The PDK used here is IHP SG13G2 with a modified .lib file: the timing, capacitance and power values were changed, while the .lef, .gds and wire RC files are unchanged. All results below are for the modified .lib, and differ from what the original PDK gives.

File: src/rtl/imm_gen_stage_if.sv
// imm_gen_stage_if: instruction-in / immediate-out handshake bundle for imm_gen_stage.
interface imm_gen_stage_if #(parameter int XLEN = 32);
    logic            valid_i;
    logic            ready_o;
    logic [31:0]     instruction_i;
    logic            valid_o;
    logic            ready_i;
    logic [XLEN-1:0] immediate_o;
    logic [2:0]      fmt_o;
    logic [31:0]     instruction_o;
    modport slave (
        input  valid_i, instruction_i, ready_i,
        output ready_o, valid_o, immediate_o, fmt_o, instruction_o
    );
    modport master (
        output valid_i, instruction_i, ready_i,
        input  ready_o, valid_o, immediate_o, fmt_o, instruction_o
    );
endinterface

File: src/rtl/imm_gen_stage.sv
// imm_gen_stage: RISC-V immediate decoder feeding a 2-entry elastic buffer, with a saturating illegal-opcode counter.
module imm_gen_stage #(
    parameter int XLEN  = 32,
    parameter int CNT_W = 16
) (
    input  logic             clk,
    input  logic             reset,
    imm_gen_stage_if.slave   bus,
    input  logic             clr_cnt_i,
    output logic [CNT_W-1:0] illegal_cnt_o
);
    typedef enum logic [2:0] {F_NONE, F_I, F_S, F_B, F_U, F_J, F_SHAMT, F_ILL} fmt_t;
    localparam bit W64 = XLEN == 64;
    logic [31:0]     ins;
    logic [6:0]      op;
    logic            shift;
    fmt_t            fmt;
    logic [XLEN-1:0] imm;
    logic [XLEN-1:0] mem_imm [2];
    logic [2:0]      mem_fmt [2];
    logic [31:0]     mem_ins [2];
    logic            wp, rp;
    logic [1:0]      cnt;
    logic            push, pop;
    assign ins   = bus.instruction_i;
    assign op    = ins[6:0];
    assign shift = ins[13:12] == 2'b01;
    // Every legal opcode ends in 2'b11, so the default arm also covers the legality check.
    always_comb begin
        case (op)
            7'h33:                      fmt = F_NONE;
            7'h13:                      fmt = shift ? F_SHAMT : F_I;
            7'h1B:                      fmt = !W64 ? F_ILL : shift ? F_SHAMT : F_I;
            7'h3B:                      fmt = W64 ? F_NONE : F_ILL;
            7'h03, 7'h67, 7'h73, 7'h0F: fmt = F_I;
            7'h23:                      fmt = F_S;
            7'h63:                      fmt = F_B;
            7'h37, 7'h17:               fmt = F_U;
            7'h6F:                      fmt = F_J;
            default:                    fmt = F_ILL;
        endcase
    end
    always_comb begin
        imm = fmt == F_I     ? XLEN'($signed(ins[31:20])) :
              fmt == F_S     ? XLEN'($signed({ins[31:25], ins[11:7]})) :
              fmt == F_B     ? XLEN'($signed({ins[31], ins[7], ins[30:25], ins[11:8], 1'b0})) :
              fmt == F_U     ? XLEN'($signed({ins[31:12], 12'b0})) :
              fmt == F_J     ? XLEN'($signed({ins[31], ins[19:12], ins[20], ins[30:21], 1'b0})) :
              fmt == F_SHAMT ? ((W64 && op == 7'h13) ? XLEN'(ins[25:20]) : XLEN'(ins[24:20])) :
                               '0;
    end
    assign bus.ready_o       = !reset && cnt != 2'd2;
    assign bus.valid_o       = cnt != 2'd0;
    assign bus.immediate_o   = mem_imm[rp];
    assign bus.fmt_o         = mem_fmt[rp];
    assign bus.instruction_o = mem_ins[rp];
    assign push = bus.valid_i && bus.ready_o;
    assign pop  = bus.valid_o && bus.ready_i;
    always_ff @(posedge clk) begin
        if (reset) begin
            mem_imm <= '{default: '0};
            mem_fmt <= '{default: '0};
            mem_ins <= '{default: '0};
            wp      <= 1'b0;
            rp      <= 1'b0;
            cnt     <= 2'd0;
        end else begin
            if (push) begin
                mem_imm[wp] <= imm;
                mem_fmt[wp] <= fmt;
                mem_ins[wp] <= ins;
            end
            wp  <= wp ^ push;
            rp  <= rp ^ pop;
            cnt <= cnt + 2'(push) - 2'(pop);
        end
    end
    always_ff @(posedge clk) begin
        if (reset || clr_cnt_i)
            illegal_cnt_o <= '0;
        else if (push && fmt == F_ILL && illegal_cnt_o != '1)
            illegal_cnt_o <= illegal_cnt_o + 1'b1;
    end
endmodule

File: src/flat_wrapper.sv
// flat-port wrapper written by rule: the top's interface ports become plain ports
module imm_gen_stage_flat 
#(
    parameter int XLEN  = 32,
    parameter int CNT_W = 16
)
  (clk, reset, clr_cnt_i, illegal_cnt_o, bus_valid_i, bus_instruction_i, bus_ready_i, bus_ready_o, bus_valid_o, bus_immediate_o, bus_fmt_o, bus_instruction_o);
  imm_gen_stage_if #(.XLEN(XLEN)) bus_i ();
  input  logic clk;
  input  logic reset;
  input  logic clr_cnt_i;
  output logic [CNT_W-1:0] illegal_cnt_o;
  input wire logic [$bits(bus_i.valid_i)-1:0] bus_valid_i;
  input wire logic [$bits(bus_i.instruction_i)-1:0] bus_instruction_i;
  input wire logic [$bits(bus_i.ready_i)-1:0] bus_ready_i;
  output wire logic [$bits(bus_i.ready_o)-1:0] bus_ready_o;
  output wire logic [$bits(bus_i.valid_o)-1:0] bus_valid_o;
  output wire logic [$bits(bus_i.immediate_o)-1:0] bus_immediate_o;
  output wire logic [$bits(bus_i.fmt_o)-1:0] bus_fmt_o;
  output wire logic [$bits(bus_i.instruction_o)-1:0] bus_instruction_o;
  assign bus_i.valid_i = bus_valid_i;
  assign bus_i.instruction_i = bus_instruction_i;
  assign bus_i.ready_i = bus_ready_i;
  assign bus_ready_o = bus_i.ready_o;
  assign bus_valid_o = bus_i.valid_o;
  assign bus_immediate_o = bus_i.immediate_o;
  assign bus_fmt_o = bus_i.fmt_o;
  assign bus_instruction_o = bus_i.instruction_o;
  imm_gen_stage #(.XLEN(XLEN), .CNT_W(CNT_W)) u_core (.clk(clk), .reset(reset), .bus(bus_i), .clr_cnt_i(clr_cnt_i), .illegal_cnt_o(illegal_cnt_o));
endmodule
File: config.mk
export PLATFORM = ihp-sg13g2
export DESIGN_NAME = imm_gen_stage_flat
export DESIGN_NICKNAME = d
export VERILOG_FILES = /design/src/rtl/imm_gen_stage_if.sv /design/src/rtl/imm_gen_stage.sv /design/src/flat_wrapper.sv
export SDC_FILE = /design/constraint.sdc
export NUM_CORES = 1
export LEC_CHECK = 0
export ABC_AREA = 1
export BUFFER_PORTS_ARGS = -buffer_cell sg13g2_buf_4
export CORE_ASPECT_RATIO = 0.5
export CORE_MARGIN = 25
export CORE_UTILIZATION = 50
export CTS_BUF_LIST = sg13g2_buf_4 sg13g2_buf_8
export DETAILED_ROUTE_END_ITERATION = 10
export GPL_ROUTABILITY_DRIVEN = 0
export LIB_FILES = /design/modified/sg13g2_stdcell_typ_1p20V_25C.lib
export PLACE_DENSITY_LB_ADDON = 0.12
export SYNTH_ARGS = -nofsm -noshare
export SYNTH_HDL_FRONTEND = slang
export SYNTH_SLANG_ARGS = --single-unit
File: constraint.sdc
create_clock -name clk -period 3.9 [get_ports clk]
set_input_delay 0.39 -clock clk [delete_from_list [all_inputs] [get_ports clk]]
set_output_delay 0.39 -clock clk [all_outputs]
set_load 0.01 [all_outputs]
File: ihp-sg13g2_excerpts/config.mk
# Excerpt of ihp-sg13g2/config.mk
# The design's config.mk overrides what is set with ?=.
export DONT_USE_CELLS += \
sg13g2_lgcp_1 \
sg13g2_sighold \
sg13g2_slgcp_1 \
sg13g2_dfrbp_2
export CORE_MARGIN ?= 17.5
export PLACE_DENSITY ?= 0.65
export MIN_ROUTING_LAYER    ?= Metal2
export MAX_ROUTING_LAYER    ?= Metal5
File: ihp-sg13g2_excerpts/tech.lef
# Excerpt of ihp-sg13g2/lef/sg13g2_tech.lef
LAYER Metal2
  TYPE ROUTING ;
  DIRECTION VERTICAL ;
  PITCH 0.48 ;
  WIDTH 0.20 ;
END Metal2
LAYER Metal3
  TYPE ROUTING ;
  DIRECTION HORIZONTAL ;
  PITCH 0.42 ;
  WIDTH 0.20 ;
END Metal3
LAYER Metal4
  TYPE ROUTING ;
  DIRECTION VERTICAL ;
  PITCH 0.48 ;
  WIDTH 0.20 ;
END Metal4
LAYER Metal5
  TYPE ROUTING ;
  DIRECTION HORIZONTAL ;
  PITCH 0.42 ;
  WIDTH 0.20 ;
END Metal5
# Excerpt of ihp-sg13g2/lef/sg13g2_stdcell.lef
SITE CoreSite
  CLASS CORE ;
  SIZE 0.48 BY 3.78 ;
END CoreSite
File: ihp-sg13g2_excerpts/setRC.tcl
# Excerpt of ihp-sg13g2/setRC.tcl
# kohm/um and pF/um, for estimates until the routed wires are extracted.
set_layer_rc -layer Metal2 -resistance 2.53519E-03 -capacitance 1.69121E-04
set_layer_rc -layer Metal3 -resistance 1.54329E-03 -capacitance 1.82832E-04
set_layer_rc -layer Metal4 -resistance 6.31424E-04 -capacitance 1.66454E-04
set_layer_rc -layer Metal5 -resistance 6.84051E-04 -capacitance 8.57431E-05
set_wire_rc -signal -resistance 2.07259E-03 -capacitance 1.73072E-04
set_wire_rc -clock -resistance 2.48603E-03 -capacitance 1.44812E-04
File: ihp-sg13g2_excerpts/modified/cells.lib
/* Modified .lib (not the original IHP SG13G2 values) */
/* Excerpt of the modified library that the flow read. Cells: for some kinds of gate, the type with
   the most total area after synthesis (run 1). Some cells of the worst setup path after synthesis
   (run 1) are included. Some of that path's arcs have their delay table, with only the index points
   near the path's slews and loads. The other tables are samples, cut to their first index points.
   Everything else is left out. */
/* /design/modified/sg13g2_stdcell_typ_1p20V_25C.lib (modified) */
library (sg13g2_stdcell_typ_1p20V_25C) {
  delay_model : table_lookup;
  capacitive_load_unit (1,pf);
  leakage_power_unit : "1pW";
  time_unit : "1ns";
  voltage_unit : "1V";
  nom_voltage : 1.2;
  power_lut_template (POWER_7x7ds1) {
    variable_1 : input_transition_time;
    variable_2 : total_output_net_capacitance;
  }
  lu_table_template (TIMING_DELAY_7x7ds1) {
    variable_1 : input_net_transition;
    variable_2 : total_output_net_capacitance;
  }
  power_lut_template (passive_POWER_7x1ds1) {
    variable_1 : input_transition_time;
  }
  cell (sg13g2_a21oi_1) {
    area : 9.072;
    cell_leakage_power : 225.52;
    pin (Y) {
      direction : "output";
      function : "!((A1*A2)+B1)";
      internal_power () {
        related_pin : "B1";
        rise_power (POWER_7x7ds1) {
          index_1 ("0.0186, 0.0966");
          index_2 ("0.001, 0.0234, 0.039");
          values ( \
            "0.00171973, 0.00206285, 0.0020312", \
            "0.00167415, 0.00187201, 0.00190884" \
          );
        }
      }
    }
    pin (A1) {
      direction : "input";
      capacitance : 0.00229058;
    }
    pin (A2) {
      direction : "input";
      capacitance : 0.00231761;
    }
    pin (B1) {
      direction : "input";
      capacitance : 0.0021875;
    }
  }
  cell (sg13g2_a21oi_2) {
    area : 14.5152;
    pin (Y) {
      direction : "output";
      function : "!((A1*A2)+B1)";
      timing () {
        related_pin : "A1";
        timing_sense : negative_unate;
        timing_type : combinational;
        cell_fall (TIMING_DELAY_7x7ds1) {
          index_1 ("0.0966, 0.174");
          index_2 ("0.001, 0.0468, 0.078");
          values ( \
            "0.08539, 0.235384, 0.322025", \
            "0.108092, 0.284735, 0.376364" \
          );
        }
      }
    }
    pin (A1) {
      direction : "input";
      capacitance : 0.00441791;
    }
    pin (A2) {
      direction : "input";
      capacitance : 0.00462101;
    }
    pin (B1) {
      direction : "input";
      capacitance : 0.00428648;
    }
  }
  cell (sg13g2_and3_1) {
    area : 12.7008;
    cell_leakage_power : 241.992;
    pin (X) {
      direction : "output";
      function : "(A*B*C)";
      timing () {
        related_pin : "A";
        timing_sense : positive_unate;
        timing_type : combinational;
        cell_rise (TIMING_DELAY_7x7ds1) {
          index_1 ("0.0186, 0.0966");
          index_2 ("0.001, 0.0234, 0.039");
          values ( \
            "0.114174, 0.210195, 0.266028", \
            "0.154559, 0.251229, 0.307428" \
          );
        }
      }
    }
    pin (A) {
      direction : "input";
      capacitance : 0.00243429;
    }
    pin (B) {
      direction : "input";
      capacitance : 0.00241383;
    }
    pin (C) {
      direction : "input";
      capacitance : 0.00242158;
    }
  }
  cell (sg13g2_buf_1) {
    area : 7.2576;
    cell_leakage_power : 144.515;
    pin (X) {
      direction : "output";
      function : "A";
    }
    pin (A) {
      direction : "input";
      capacitance : 0.00196915;
    }
  }
  cell (sg13g2_buf_8) {
    area : 23.5872;
    pin (X) {
      direction : "output";
      function : "A";
      timing () {
        related_pin : "A";
        timing_sense : positive_unate;
        timing_type : combinational;
        cell_fall (TIMING_DELAY_7x7ds1) {
          index_1 ("0.0186, 0.0966, 0.174, 0.3294");
          index_2 ("0.001, 0.1872, 0.312");
          values ( \
            "0.110321, 0.225022, 0.287529", \
            "0.175346, 0.292164, 0.354776", \
            "0.21864, 0.339245, 0.401882", \
            "0.28118, 0.410338, 0.473081" \
          );
        }
      }
    }
    pin (A) {
      direction : "input";
      capacitance : 0.00745223;
    }
  }
  cell (sg13g2_dfrbpq_1) {
    area : 48.9888;
    cell_leakage_power : 781.089;
    pin (Q) {
      direction : "output";
      function : "IQ";
      timing () {
        related_pin : "CLK";
        timing_sense : non_unate;
        timing_type : rising_edge;
        cell_rise (TIMING_DELAY_7x7ds1) {
          index_1 ("0.0186, 0.0966, 0.174");
          index_2 ("0.001, 0.0234, 0.039");
          values ( \
            "0.256352, 0.363352, 0.43439", \
            "0.317968, 0.425911, 0.49714", \
            "0.360065, 0.46781, 0.53902" \
          );
        }
      }
    }
    pin (CLK) {
      direction : "input";
      capacitance : 0.00293586;
      internal_power () {
        rise_power (passive_POWER_7x1ds1) {
          index_1 ("0.0186, 0.0966, 0.174");
          values ( \
            "0.0125934, 0.012153, 0.0121831" \
          );
        }
      }
    }
    pin (D) {
      direction : "input";
      capacitance : 0.0015048;
    }
    pin (RESET_B) {
      direction : "input";
      capacitance : 0.00539186;
    }
    ff (IQ,IQN) {
      clear : "RESET_B'";
      clocked_on : "CLK";
      next_state : "D";
    }
  }
  cell (sg13g2_inv_1) {
    area : 5.4432;
    cell_leakage_power : 63.0032;
    pin (Y) {
      direction : "output";
      function : "!(A)";
      timing () {
        related_pin : "A";
        timing_sense : negative_unate;
        timing_type : combinational;
        cell_rise (TIMING_DELAY_7x7ds1) {
          index_1 ("0.0186, 0.0966, 0.174");
          index_2 ("0.001, 0.0234, 0.039");
          values ( \
            "0.0265285, 0.109517, 0.165297", \
            "0.0513851, 0.164319, 0.222321", \
            "0.0638025, 0.207729, 0.272496" \
          );
        }
      }
    }
    pin (A) {
      direction : "input";
      capacitance : 0.00200722;
    }
  }
  cell (sg13g2_mux2_1) {
    area : 18.144;
    cell_leakage_power : 248.802;
    pin (X) {
      direction : "output";
      function : "(!S*A0)+(S*A1)";
      timing () {
        related_pin : "A0";
        timing_sense : positive_unate;
        timing_type : combinational;
        cell_rise (TIMING_DELAY_7x7ds1) {
          index_1 ("0.0186, 0.0966");
          index_2 ("0.001, 0.0234");
          values ( \
            "0.13764, 0.260673", \
            "0.199511, 0.323124" \
          );
        }
      }
    }
    pin (A0) {
      direction : "input";
      capacitance : 0.0020298;
    }
    pin (A1) {
      direction : "input";
      capacitance : 0.00210577;
    }
    pin (S) {
      direction : "input";
      capacitance : 0.00368673;
    }
  }
  cell (sg13g2_nand2_1) {
    area : 7.2576;
    cell_leakage_power : 127.556;
    pin (Y) {
      direction : "output";
      function : "!(A*B)";
    }
    pin (A) {
      direction : "input";
      capacitance : 0.00230874;
    }
    pin (B) {
      direction : "input";
      capacitance : 0.0023825;
    }
  }
  cell (sg13g2_nand2_2) {
    area : 10.8864;
    pin (Y) {
      direction : "output";
      function : "!(A*B)";
      timing () {
        related_pin : "A";
        timing_sense : negative_unate;
        timing_type : combinational;
        cell_fall (TIMING_DELAY_7x7ds1) {
          index_1 ("0.174, 0.3294");
          index_2 ("0.001, 0.0468");
          values ( \
            "0.102781, 0.349933", \
            "0.12977, 0.446109" \
          );
        }
      }
    }
    pin (A) {
      direction : "input";
      capacitance : 0.0044733;
    }
    pin (B) {
      direction : "input";
      capacitance : 0.0045705;
    }
  }
  cell (sg13g2_nor2_1) {
    area : 7.2576;
    cell_leakage_power : 88.7281;
    pin (Y) {
      direction : "output";
      function : "!(A+B)";
      internal_power () {
        related_pin : "B";
        rise_power (POWER_7x7ds1) {
          index_1 ("0.0186, 0.0966");
          index_2 ("0.001, 0.0234, 0.039");
          values ( \
            "0.00180351, 0.00214083, 0.00214286", \
            "0.00173615, 0.00193633, 0.001965" \
          );
        }
      }
    }
    pin (A) {
      direction : "input";
      capacitance : 0.00249336;
    }
    pin (B) {
      direction : "input";
      capacitance : 0.00239363;
    }
  }
  cell (sg13g2_nor3_1) {
    area : 9.072;
    pin (Y) {
      direction : "output";
      function : "!(A+B+C)";
      timing () {
        related_pin : "C";
        timing_sense : negative_unate;
        timing_type : combinational;
        cell_rise (TIMING_DELAY_7x7ds1) {
          index_1 ("0.0186, 0.0966");
          index_2 ("0.001, 0.0234");
          values ( \
            "0.0764083, 0.355705", \
            "0.1111, 0.396595" \
          );
        }
      }
    }
    pin (A) {
      direction : "input";
      capacitance : 0.002469;
    }
    pin (B) {
      direction : "input";
      capacitance : 0.00247825;
    }
    pin (C) {
      direction : "input";
      capacitance : 0.00237698;
    }
  }
  cell (sg13g2_o21ai_1) {
    area : 9.072;
    cell_leakage_power : 220.354;
    pin (Y) {
      direction : "output";
      function : "!((A1+A2)*B1)";
      timing () {
        related_pin : "A1";
        timing_sense : negative_unate;
        timing_type : combinational;
        cell_rise (TIMING_DELAY_7x7ds1) {
          index_1 ("0.0186, 0.0966, 0.174");
          index_2 ("0.001, 0.0234, 0.039");
          values ( \
            "0.116973, 0.391347, 0.579222", \
            "0.16686, 0.448056, 0.636426", \
            "0.199297, 0.496589, 0.685648" \
          );
        }
      }
    }
    pin (A1) {
      direction : "input";
      capacitance : 0.00333783;
    }
    pin (A2) {
      direction : "input";
      capacitance : 0.00330719;
    }
    pin (B1) {
      direction : "input";
      capacitance : 0.00317753;
    }
  }
  cell (sg13g2_tiehi) {
    area : 7.2576;
    cell_leakage_power : 55.1628;
    pin (L_HI) {
      direction : "output";
      function : "1";
    }
  }
  cell (sg13g2_xnor2_1) {
    area : 14.5152;
    cell_leakage_power : 370.057;
    pin (Y) {
      direction : "output";
      function : "!(A^B)";
      timing () {
        related_pin : "A";
        timing_sense : non_unate;
        timing_type : combinational;
        cell_rise (TIMING_DELAY_7x7ds1) {
          index_1 ("0.0186, 0.0966");
          index_2 ("0.001, 0.0234, 0.039");
          values ( \
            "0.0848579, 0.290807, 0.431101", \
            "0.127823, 0.340989, 0.481851" \
          );
        }
      }
    }
    pin (A) {
      direction : "input";
      capacitance : 0.00579044;
    }
    pin (B) {
      direction : "input";
      capacitance : 0.00524096;
    }
  }
}
(results with the modified .lib)
After elaboration in Yosys (flattened, before gate mapping):

Cells that the tools add are included.
W data, S select, Z words.

* add/sub/neg operators: 3
* order comparisons: 3
* equality and inequality tests: 21
* multiplexer cells: 24
* bitwise operators: 4
* reductions and logical operators: 11

Operators by type and width (count)
* $mux W32: 12
* $bwmux W64: 2
* $demux W32 S1: 1
* $eq A7 B7 Y1 const B: 4
* $eq A7 B6 Y1 const B: 3
* $pmux W3 S7: 1
* $add A16 B1 Y16 const B: 1
* $ne A16 B16 Y1 const B: 1
* $mux W3: 5
* $eq A7 B5 Y1 const B: 2
* $eq A3 B3 Y1 const B: 4
* $eq A7 B2 Y1 const B: 1
* $eq A7 B4 Y1 const B: 1
* $bwmux W6: 1
* $eq A3 B2 Y1 const B: 2
* $logic_and A1 B1 Y1: 6
* $mux W5: 1
* $ge A2 B2 Y1 const B: 2
* $not A1 Y2: 2
* $reduce_or A4 Y1: 1
* $demux W3 S1: 1
* $eq A3 B1 Y1 const B: 1
* $add A2 B1 Y2: 1
* $eq A2 B1 Y1 const B: 1
* 8 further kinds: 9

* register bits after elaboration: 154
* input port bits: 37
* output and inout bits: 85
* word-level logic and storage cells: 76

Depth between registers and ports, before layout:

Gate-level depths: netlist (run 1).

* depth after elaboration: 11
* mapped depth: 16
* gate-level depth less buffers: 16

Least setup slack after synthesis (run 1):

OpenSTA, ideal clock, no wires.

* path type: register to register
* start point: register u_core.illegal_cnt_o[0]
* end point: register u_core.illegal_cnt_o[5]
* setup time: 0.236 ns
* arrival time: 2.359 ns
* required time: 3.664 ns
* slack: 1.305 ns
* cell stages (with the launch flop): 12
* buffers on the path: 2
* clock period less this slack: 2.595 ns
* cells stage by stage: dfrbpq_1 nand2_2 nor4_2 nand3_1 buf_4 nor4_2 nand3_1 nor3_2 a21oi_2 buf_8 nor3_1 nor3_2

* cells in the longest elaborated chain, start to end: 2
* elaborated cells on any way between the ends: 3
* those cells by class: add/sub (1); eq/ne (1); reduce/logical (1)

RTL lines
* start: declaration: RTL line imm_gen_stage.sv:10 `output logic [CNT_W-1:0] illegal_cnt_o`
* start signal: assignment: RTL line imm_gen_stage.sv:82 `illegal_cnt_o <= illegal_cnt_o + 1'b1;`
* branches (longest 2 deep; another with $add A16 B1 Y16)

Parallel ways; which one is timed is not known.
A chain may end at the register's enable or synchronous reset.

Worst setup path in the final report (run 1):

* start point: register u_core.illegal_cnt_o[1]
* end point: register u_core.illegal_cnt_o[6]

The elaborated chain is that of the path after synthesis.

The excerpt's cells in the synthesized netlist (run 1):

Cells by type
* dfrbpq_1: count 154, area 7544.3 µm²
* nor2_1: count 194, area 1408.0 µm²
* a21oi_1: count 107, area 970.7 µm²
* o21ai_1: count 78, area 707.6 µm²
* nand2_1: count 87, area 631.4 µm²
* nor3_1: count 63, area 571.5 µm²
* inv_1: count 94, area 511.7 µm²
* mux2_1: count 23, area 417.3 µm²
* buf_1: count 48, area 348.4 µm²
* xnor2_1: count 8, area 116.1 µm²
* buf_8: count 2, area 47.2 µm²
* and3_1: count 3, area 38.1 µm²
* nand2_2: count 2, area 21.8 µm²
* a21oi_2: count 1, area 14.5 µm²
* tiehi: count 1, area 7.3 µm²
* types not in the excerpt (14): count 55, area 654.8 µm²
* all cells: count 920, area 14010.6 µm²

Slew, load and delay along the worst setup path after synthesis (run 1):

OpenSTA, ideal clock, no wires.

* path type: register to register
* clock arrival at the launching flip-flop: 0.0000 ns

Arcs
* dfrbpq_1: arc CLK to Q, edge in and out rise to rise, input transition 0.0000 ns, output load 0.0248 pF, arc delay 0.3550 ns, output arrival 0.3550 ns
* nand2_2: arc A to Y, edge in and out rise to fall, input transition 0.1787 ns, output load 0.0119 pF, arc delay 0.1631 ns, output arrival 0.5182 ns
* nor4_2: arc D to Y, edge in and out fall to rise, input transition 0.1243 ns, output load 0.0124 pF, arc delay 0.2273 ns, output arrival 0.7454 ns
* nand3_1: arc A to Y, edge in and out rise to fall, input transition 0.2419 ns, output load 0.0031 pF, arc delay 0.1912 ns, output arrival 0.9366 ns
* buf_4: arc A to X, edge in and out fall to fall, input transition 0.1479 ns, output load 0.0139 pF, arc delay 0.2196 ns, output arrival 1.1562 ns
* nor4_2: arc D to Y, edge in and out fall to rise, input transition 0.0538 ns, output load 0.0124 pF, arc delay 0.1981 ns, output arrival 1.3544 ns
* nand3_1: arc A to Y, edge in and out rise to fall, input transition 0.2318 ns, output load 0.0067 pF, arc delay 0.2384 ns, output arrival 1.5927 ns
* nor3_2: arc C to Y, edge in and out fall to rise, input transition 0.1920 ns, output load 0.0067 pF, arc delay 0.1603 ns, output arrival 1.7530 ns
* a21oi_2: arc A1 to Y, edge in and out rise to fall, input transition 0.1439 ns, output load 0.0211 pF, arc delay 0.1721 ns, output arrival 1.9250 ns
* buf_8: arc A to X, edge in and out fall to fall, input transition 0.1306 ns, output load 0.0231 pF, arc delay 0.2085 ns, output arrival 2.1335 ns
* nor3_1: arc C to Y, edge in and out fall to rise, input transition 0.0498 ns, output load 0.0047 pF, arc delay 0.1370 ns, output arrival 2.2705 ns
* nor3_2: arc B to Y, edge in and out rise to fall, input transition 0.1446 ns, output load 0.0015 pF, arc delay 0.0880 ns, output arrival 2.3586 ns

* arrival time: 2.3586 ns
* required time: 3.6640 ns
* slack: 1.3055 ns

(results with the modified .lib)
==> impl_metrics.toml, run 1 <==
[status]
status = "finished with violations"
failed_checks = "fanout limit"

[global_route]
grt_pass1_vias = 7006
grt_max_degree = 17
antenna_found_initial = 0
grt_pass1_wl_mm = 48.2
gr-total-overflow = 0
grt.total_usage_pct = 8.47

[route]
viasPerCell = 5.37
wl_mm = 30.8
avgRoutedWirePerCell_um = 24.2
first_pass_iters = 4
wirelength_metal2_mm = 17.6
wl_metal4_um = 699
final_antenna_net_count = 0
initialDrtViolationCount = 340
metal3_length_mm = 12.5
drc_errors = 0
vias = 6846

[sta]
setup_viol = 0
finalCritPeriodShare_pct = 89.5
finalCriticalPeriod_ps = 3490
finClkSkew_ps = 11.5
tightestPinTransition_ps = 474
fin_tns_setup_ps = 0
slew_violations = 0
fmax_mhz = 287
hold_slack_ps = 135
rsz0062_at_grt = "false"
relSlewSlack_pct = 81.1
hold_viol_final = 0
drv_fanout = 1

[clock_network]
clock_latency_ps = 560
cts_resized = 0
clock_sinks = 154
cts-hold-fix-buffers = 0
cts_buffer_depth = 3
cts_buffers = 49
htreeDepth = 5
cts_tree = "done"
post-cts-setup-buffers = 0
cts-root-buf = "buf_8"
cts.clk_slew.worst_paths_ps = 50

[power]
pwr-share-clk_pct = 34.8
p_int_mw = 3.70
p_sw_mw = 0.692
peakVddDrop_uv = 4080
power.share.switching_pct = 15.8
pwr-share-comb_pct = 7.6
seqPwrFrac_pct = 57.6
power_density_nw_per_um2 = 240
p_leak_nw = 713

[min_path]
hp-start = "bus_instruction_i[15]"
hp-class = "in -> reg"

[cells_and_area]
final_core_util_pct = 68.2
stdcell_count = 1275
nFillCells = 1334
final_layout_size_suffix_gt1_share_pct = 15.9
insertedDiodeCount = 0
syn2layout_area_growth_pct = 30.3
fin_nets = 1308
final_area_um2 = 18300

[die]
rows = 30
well_tap_count = 0
die_w_um = 287
die_area_um2 = 48300
die_y_um = 168
core_um2 = 26800
initial_utilization_pct = 52.3
ioPinCount = 122

[run]
drv_cap = 0

[worst_setup_path]
worst-path-buf-inv = 1
critPathSlowestCell = "nand3_1"
cp.arrival_ps = 3810
cp-end-kind = "flip-flop"
worstPathMaxFanout = 8
rr_startpoint = "u_core.illegal_cnt_o[1]$_SDFFE_PP0P_"
cp_cell_sequence = "nand2_2 > nor4_2 > nand3_1 > nor4_2 > nand3_1 > nor3_2 > a21oi_2 > nor2_2 > buf_1 > nor2_1 > nor3_2"
crit_type = "reg -> reg"
required_ps = 4220
path_delay_family = "simple AND/OR/NAND/NOR gates"
cpPeakStageDelay_ps = 470
crit_path_start = "u_core.illegal_cnt_o[1]$_SDFFE_PP0P_"
cp-start-kind = "flip-flop"

[place]
hpwl_mm = 24.3
port_buffers = 121
place_inst = 1220
dpl_cell_area_um2 = 17000

[yosys]
synth_area_per_cell_um2 = 15.2
syn-cell-area_um2 = 14000
yosysTopAreaCell = "dfrbpq_1"
synth_area_leaders = "dfrbpq_1, nor2_1, a21oi_1, o21ai_1, nand2_1"
postSynthCellCount = 920
synth_most_common_cell = "nor2_1"
yosysWarnings = 1
ys_ff_latch = 154
yosys-top-cells-count = "nor2_1, dfrbpq_1, a21oi_1, inv_1, nand2_1"
ys_seq_area_share_pct = 53.8
synth_cell_types = 29
synth_top_area_share_pct = 53.8
synth_ff_type = "dfrbpq_1"
## cell type report
| class | instances | area, um2 | share of cell area (%) |
|---|---|---|---|
| flip-flops and latches | 154 | 7540 | 41.3 |
| repair buffers | 204 | 2360 | 12.9 |
| inverters | 96 | 526 | 2.88 |
| multi-input cells | 612 | 5470 | 29.9 |
| tie cells | 154 | 1120 | 6.12 |
| clock buffers | 55 | 1240 | 6.81 |
## layer usage
metal   vias up  global-route usage (%)  part of all wire (%)
Metal5        -                       0                 0.071
Metal4        6                       0                   2.3
Metal3      151                    12.6                    41
Metal2     3038                    22.3                    57
Metal1     3651                       -                     -
## state kept, by name (all words and copies together), names as in the netlist
| name | cells |
|---|---|
| u_core.mem_fmt | 6 |
| u_core.cnt | 2 |
| u_core.mem_ins | 64 |
| u_core.illegal_cnt_o | 16 |
| u_core.mem_imm | 64 |
| u_core.rp | 1 |
| u_core.wp | 1 |
## path summary, 6_finish.rpt
check	to	slack, ps	depth (start not counted)
max	u_core.illegal_cnt_o[6]$_SDFFE_PP0P_	410	11
min	u_core.mem_ins[47]$_SDFFE_PP0P_	140	3
max reg2reg	u_core.illegal_cnt_o[6]$_SDFFE_PP0P_	410	11
min reg2reg	u_core.mem_imm[51]$_SDFFE_PP0P_	490	2
## cells in the final DEF (no fill, tap or decap), types with 23 or more instances in the layout
cell,instances
nor2_1,194
dfrbpq_1,154
tiehi,154
buf_4,127
a21oi_1,107
inv_1,94
nand2_1,87
buf_1,81
o21ai_1,78
nor3_1,63
buf_8,49
mux2_1,23
## worst reg2reg max path, delay by kind of cell (launching register included)
| family | cells | stage delay (ps) |
|---|---|---|
| buffers and inverters | 1 | 330 |
| flip-flops | 1 | 390 |
| AND/OR/NAND/NOR | 9 | 2300 |
| AO/OA/AOI/OAI | 1 | 230 |
## cell families (layout without fill, tap and decap cells)
logic type             count (synthesis)  in the layout  synth area share, %
other                                  1            154               0.0518
AO/OA/AOI/OAI                        191            191                 12.5
AND/OR/NAND/NOR                      388            388                 22.5
buffers and inverters                153            355                 7.07
XOR/XNOR                              10             10                 1.04
multiplexers                          23             23                 2.98
flip-flops                           154            154                 53.8
## stage by stage
step	worst slack [ps]	total power, mW
after detailed placement	564	2.90
after floorplan	1310	2.73
final	411	4.39
after global placement	797	2.90
after CTS	481	4.41
after global routing	58.0	4.53
## power groups by stage
stage | clock, mW | combinational [mW] | sequential, mW
final | 1.53 | 0.334 | 2.53
after global routing | 1.62 | 0.375 | 2.53
after CTS | 1.54 | 0.337 | 2.53
after detailed placement | 0 | 0.335 | 2.57
after global placement | 0 | 0.331 | 2.56
after floorplan | 0 | 0.166 | 2.56
No activity file was read; power rests on OpenSTA's default activity.
==> inputs of run 2 (changes only) <==
BUFFER_PORTS_ARGS = unset   (was -buffer_cell sg13g2_buf_4)
DONT_BUFFER_PORTS = 1   (was unset)
(results with the modified .lib)
==> impl_metrics.toml, run 2 (synthesized netlist as in run 1, its figures left out) <==
[power]
power_density_nw_per_um2 = 252
p_leak_nw = 757
peakVddDrop_uv = 4810
p_total_mw = 4.31

[cells_and_area]
final_area_um2 = 17100
final_layout_size_suffix_gt1_share_pct = 6.99
fin_nets = 1221
syn2layout_area_growth_pct = 22.0
insertedDiodeCount = 0
final_common_cell = "nor2_1"
stdcell_count = 1188
top_regs = "u_core.mem_imm: 64 flops, u_core.mem_ins: 64 flops, u_core.illegal_cnt_o: 16 flops"
layout_common_cells = "nor2_1, dfrbpq_1, tiehi, a21oi_1, inv_1"

[clock_network]
cts_resized = 0
cts_tree = "done"
cts-root-buf = "buf_8"
cts.clk_slew.worst_paths_ps = 50
post-cts-setup-buffers = 0
htreeDepth = 5
cts_buffers = 49
cts_buffer_depth = 3
clock_sinks = 154
cts-hold-fix-buffers = 35
clock_latency_ps = 570

[worst_setup_path]
cp_cell_sequence = "inv_1 > a21oi_1 > nand2_1 > nor2_1 > nor2_1 > inv_1 > buf_1 > o21ai_1"
required_ps = 4220
crit_type = "reg -> reg"
cp.arrival_ps = 3640
cpPeakStageDelay_ps = 570
worstPathMaxFanout = 8
cp-start-kind = "flip-flop"
cp-end-kind = "flip-flop"
critPathSlowestCell = "nor2_1"

[route]
initialDrtViolationCount = 368
first_pass_iters = 4
wirelength_metal2_mm = 17.6
wl_metal4_um = 446
drc_errors = 0
metal3_length_mm = 12.5
wl_mm = 30.5
viasPerCell = 5.52
avgRoutedWirePerCell_um = 25.7
top_layer = "Metal4"
vias = 6559
final_antenna_net_count = 0

[sta]
fin_tns_setup_ps = 0
rsz0062_at_grt = "false"
finalCritPeriodShare_pct = 85.1
tightestPinTransition_ps = 511
finalCriticalPeriod_ps = 3320
setup_viol = 0
relSlewSlack_pct = 79.6
slew_violations = 0
drv_fanout = 1
hold_viol_final = 0
fmax_mhz = 301
finClkSkew_ps = 10.0

[run]
drv_cap = 0

[place]
place_inst = 1085
dpl_cell_area_um2 = 15200
port_buffers = 0
hpwl_mm = 21.8

[status]
failed_checks = "fanout limit"
status = "finished with violations"

[global_route]
gr-total-overflow = 0
grt_pass1_vias = 6521
grt_pass1_wl_mm = 46.7
grt.total_usage_pct = 8.32
grt_max_degree = 60
antenna_found_initial = 0

[die]
ioPinCount = 122
rows = 30
core_um2 = 26800
well_tap_count = 0
die_y_um = 168
initial_utilization_pct = 52.3
die_area_um2 = 48300
die_w_um = 287

[min_path]
hp-class = "in -> reg"
-- run 2: cell count changes in the layout (fill, tap and decap cells not counted), sizes merged --
cell         delta
dlygate4sd3    +37
buf           -124
-- run 2: routing by layer --
| metal | vias up | GRT usage, % |
|---|---|---|
| Metal5 | - | 0 |
| Metal3 | 89 | 12.2 |
| Metal4 | 0 | 0 |
| Metal1 | 3484 | - |
| Metal2 | 2986 | 22.1 |
-- run 2: worst paths after layout --
check | start | to | slack (ps) | cells after the start
max reg2reg | u_core.cnt[0]$_SDFF_PP0_ | u_core.mem_ins[24]$_SDFFE_PP0P_ | 580 | 8
max | u_core.cnt[0]$_SDFF_PP0_ | u_core.mem_ins[24]$_SDFFE_PP0P_ | 580 | 8
min | bus_instruction_i[23] | u_core.mem_ins[23]$_SDFFE_PP0P_ | 20 | 2
min reg2reg | u_core.mem_fmt[3]$_SDFFE_PP0P_ | u_core.mem_fmt[3]$_SDFFE_PP0P_ | 480 | 2
-- run 2: report_power, final --
part	total, mW	internal, mW	switching (mW)
sequential	2.53	2.51	0.0190
clock	1.52	1.04	0.484
combinational	0.255	0.0882	0.166
total	4.31	3.64	0.669
-- run 2: layout make-up --
class	count	area, um2
Tie cell	154	1120
Timing Repair Buffer	117	1190
Inverter	96	526
Multi-Input combinational cell	612	5470
Fill cell	1357	9690
Clock buffer	55	1240
Sequential cell	154	7540
-- run 2: critical path, delay by kind of cell, from the launching register on --
kind | cells | cell delay (ps)
AOI/OAI and AO/OA | 2 | 410
buffers and inverters | 3 | 910
DFF | 1 | 350
and+or+nand+nor | 3 | 1420
-- run 2: per-stage QoR --
step,setup slack (ps),hold WS (ps),utilization [%]
after detailed placement,525,465,56.6
after global routing,210,7.69,63.8
after CTS,567,0.530,63.4
after global placement,596,463,56.6
after floorplan,1310,442,-
final,580,24.9,63.8
==> inputs of run 3 (changes only) <==
CORE_MARGIN = unset   (was 25)
CTS_BUF_LIST = unset   (was sg13g2_buf_4 sg13g2_buf_8)
(results with the modified .lib)
==> impl_metrics.toml, run 3 (synthesized netlist as in run 1, its figures left out) <==
[status]
status = "finished with violations"
failed_checks = "fanout limit"

[cells_and_area]
final_layout_size_suffix_gt1_share_pct = 6.90
register_area_um2 = 7540
final_area_um2 = 17500
syn2layout_area_growth_pct = 24.6
top_regs = "u_core.mem_imm: 64 flops, u_core.mem_ins: 64 flops, u_core.illegal_cnt_o: 16 flops"
fin_nets = 1222
final_core_util_pct = 65.2
multi_input_area_um2 = 5470
final_common_cell = "nor2_1"
nFillCells = 1366
insertedDiodeCount = 0
stdcell_count = 1189
layout_common_cells = "nor2_1, dfrbpq_1, tiehi, a21oi_1, inv_1"

[power]
peakVddDrop_uv = 13000
power_density_nw_per_um2 = 269
p_leak_nw = 746
p_total_mw = 4.70

[global_route]
grt_max_degree = 69
antenna_found_initial = 0
grt_pass1_vias = 6699
grt.total_usage_pct = 9.42
grt_pass1_wl_mm = 45.9
gr-total-overflow = 0

[worst_setup_path]
crit_type = "reg -> reg"
required_ps = 4370
crit_path_start = "u_core.cnt[0]$_SDFF_PP0_"
worstPathMaxFanout = 8
cp.arrival_ps = 3990
cp-start-kind = "flip-flop"
rr_startpoint = "u_core.cnt[0]$_SDFF_PP0_"
cp-end-kind = "flip-flop"

[route]
metal3_length_mm = 12.5
wl_mm = 29.6
final_antenna_net_count = 0
viasPerCell = 5.50
drc_errors = 0
wirelength_metal2_mm = 16.2
avgRoutedWirePerCell_um = 24.9
vias = 6537
initialDrtViolationCount = 297
first_pass_iters = 4
wl_metal4_um = 783

[die]
initial_utilization_pct = 52.3
ioPinCount = 122
rows = 30
die_w_um = 272
core_um2 = 26800
die_area_um2 = 41700
well_tap_count = 0
die_y_um = 153

[sta]
hold_slack_ps = 28.0
fmax_mhz = 284
fin_tns_setup_ps = 0
setup_viol = 0
finalCriticalPeriod_ps = 3520
tightestPinTransition_ps = 479
finalCritPeriodShare_pct = 90.4
relSlewSlack_pct = 80.9
worst_slack_ps = 376
slew_violations = 0
rsz0062_at_grt = "false"
hold_viol_final = 0
drv_fanout = 1
finClkSkew_ps = 8.39

[clock_network]
cts-root-buf = "buf_8"
cts.clk_slew.worst_paths_ps = 50
post-cts-setup-buffers = 0
clock_sinks = 154
clock_latency_ps = 680
htreeDepth = 5
cts_tree = "done"
cts_buffer_depth = 3
cts_buffers = 49

[place]
hpwl_mm = 20.9
dpl_cell_area_um2 = 15200
dp_slack_ps = 517
port_buffers = 0
place_inst = 1085

[min_path]
hp-class = "in -> reg"
hp-start = "bus_instruction_i[22]"

[run]
drv_cap = 0
[run 3: changes by cell type in the layout (fill, tap and decap cells not counted), sizes merged]
cell	delta
dlygate4sd3	+1
[run 3: path summary, 6_finish.rpt]
check                                         end  slack [ps]  cells after the start
hold / removal    u_core.mem_imm[54]$_SDFFE_PP0P_          30                      2
hold reg to reg    u_core.mem_fmt[5]$_SDFFE_PP0P_         480                      2
setup / recovery  u_core.mem_imm[46]$_SDFFE_PP0P_         380                     11
setup reg to reg  u_core.mem_imm[46]$_SDFFE_PP0P_         380                     11
[run 3: worst max-delay path, stage by stage, from the launching register on]
cell,delay (ps)
dfrbpq_1,350
inv_1,70
a21oi_1,230
nand2_2,320
nor2_1,370
inv_1,360
buf_1,300
buf_1,290
nor2_1,140
a21oi_1,80
nor2_1,100
dlygate4sd3_1,690
[run 3: report_power, final]
group	switching, mW	internal [mW]
Clock	0.544	1.37
Sequential	0.0191	2.51
Combinational	0.168	0.0879
Total	0.732	3.97
[run 3: layout make-up]
| cell class | instances | area share, % |
|---|---|---|
| tie cells | 154 | 6.40 |
| repair buffers | 118 | 6.89 |
| inverters | 96 | 3.01 |
| multi-input cells | 612 | 31.4 |
| clock buffers | 55 | 9.12 |
| flip-flops and latches | 154 | 43.2 |
[run 3: metal layers]
| metal | GRT usage (%) | vias to the layer above | part of all wire, % |
|---|---|---|---|
| Metal3 | 14.5 | 129 | 42 |
| Metal2 | 24.1 | 2916 | 55 |
| Metal5 | 0 | - | 0 |
| Metal1 | - | 3492 | - |
| Metal4 | 0.0622 | 0 | 2.6 |
[run 3: repair_timing]
item | in CTS | in global routing
hold buffers | 37 | 1
endpoints found under the setup margin | 0 | 2
gates resized for setup | 0 | 1
endpoints found under the hold margin | 116 | 1
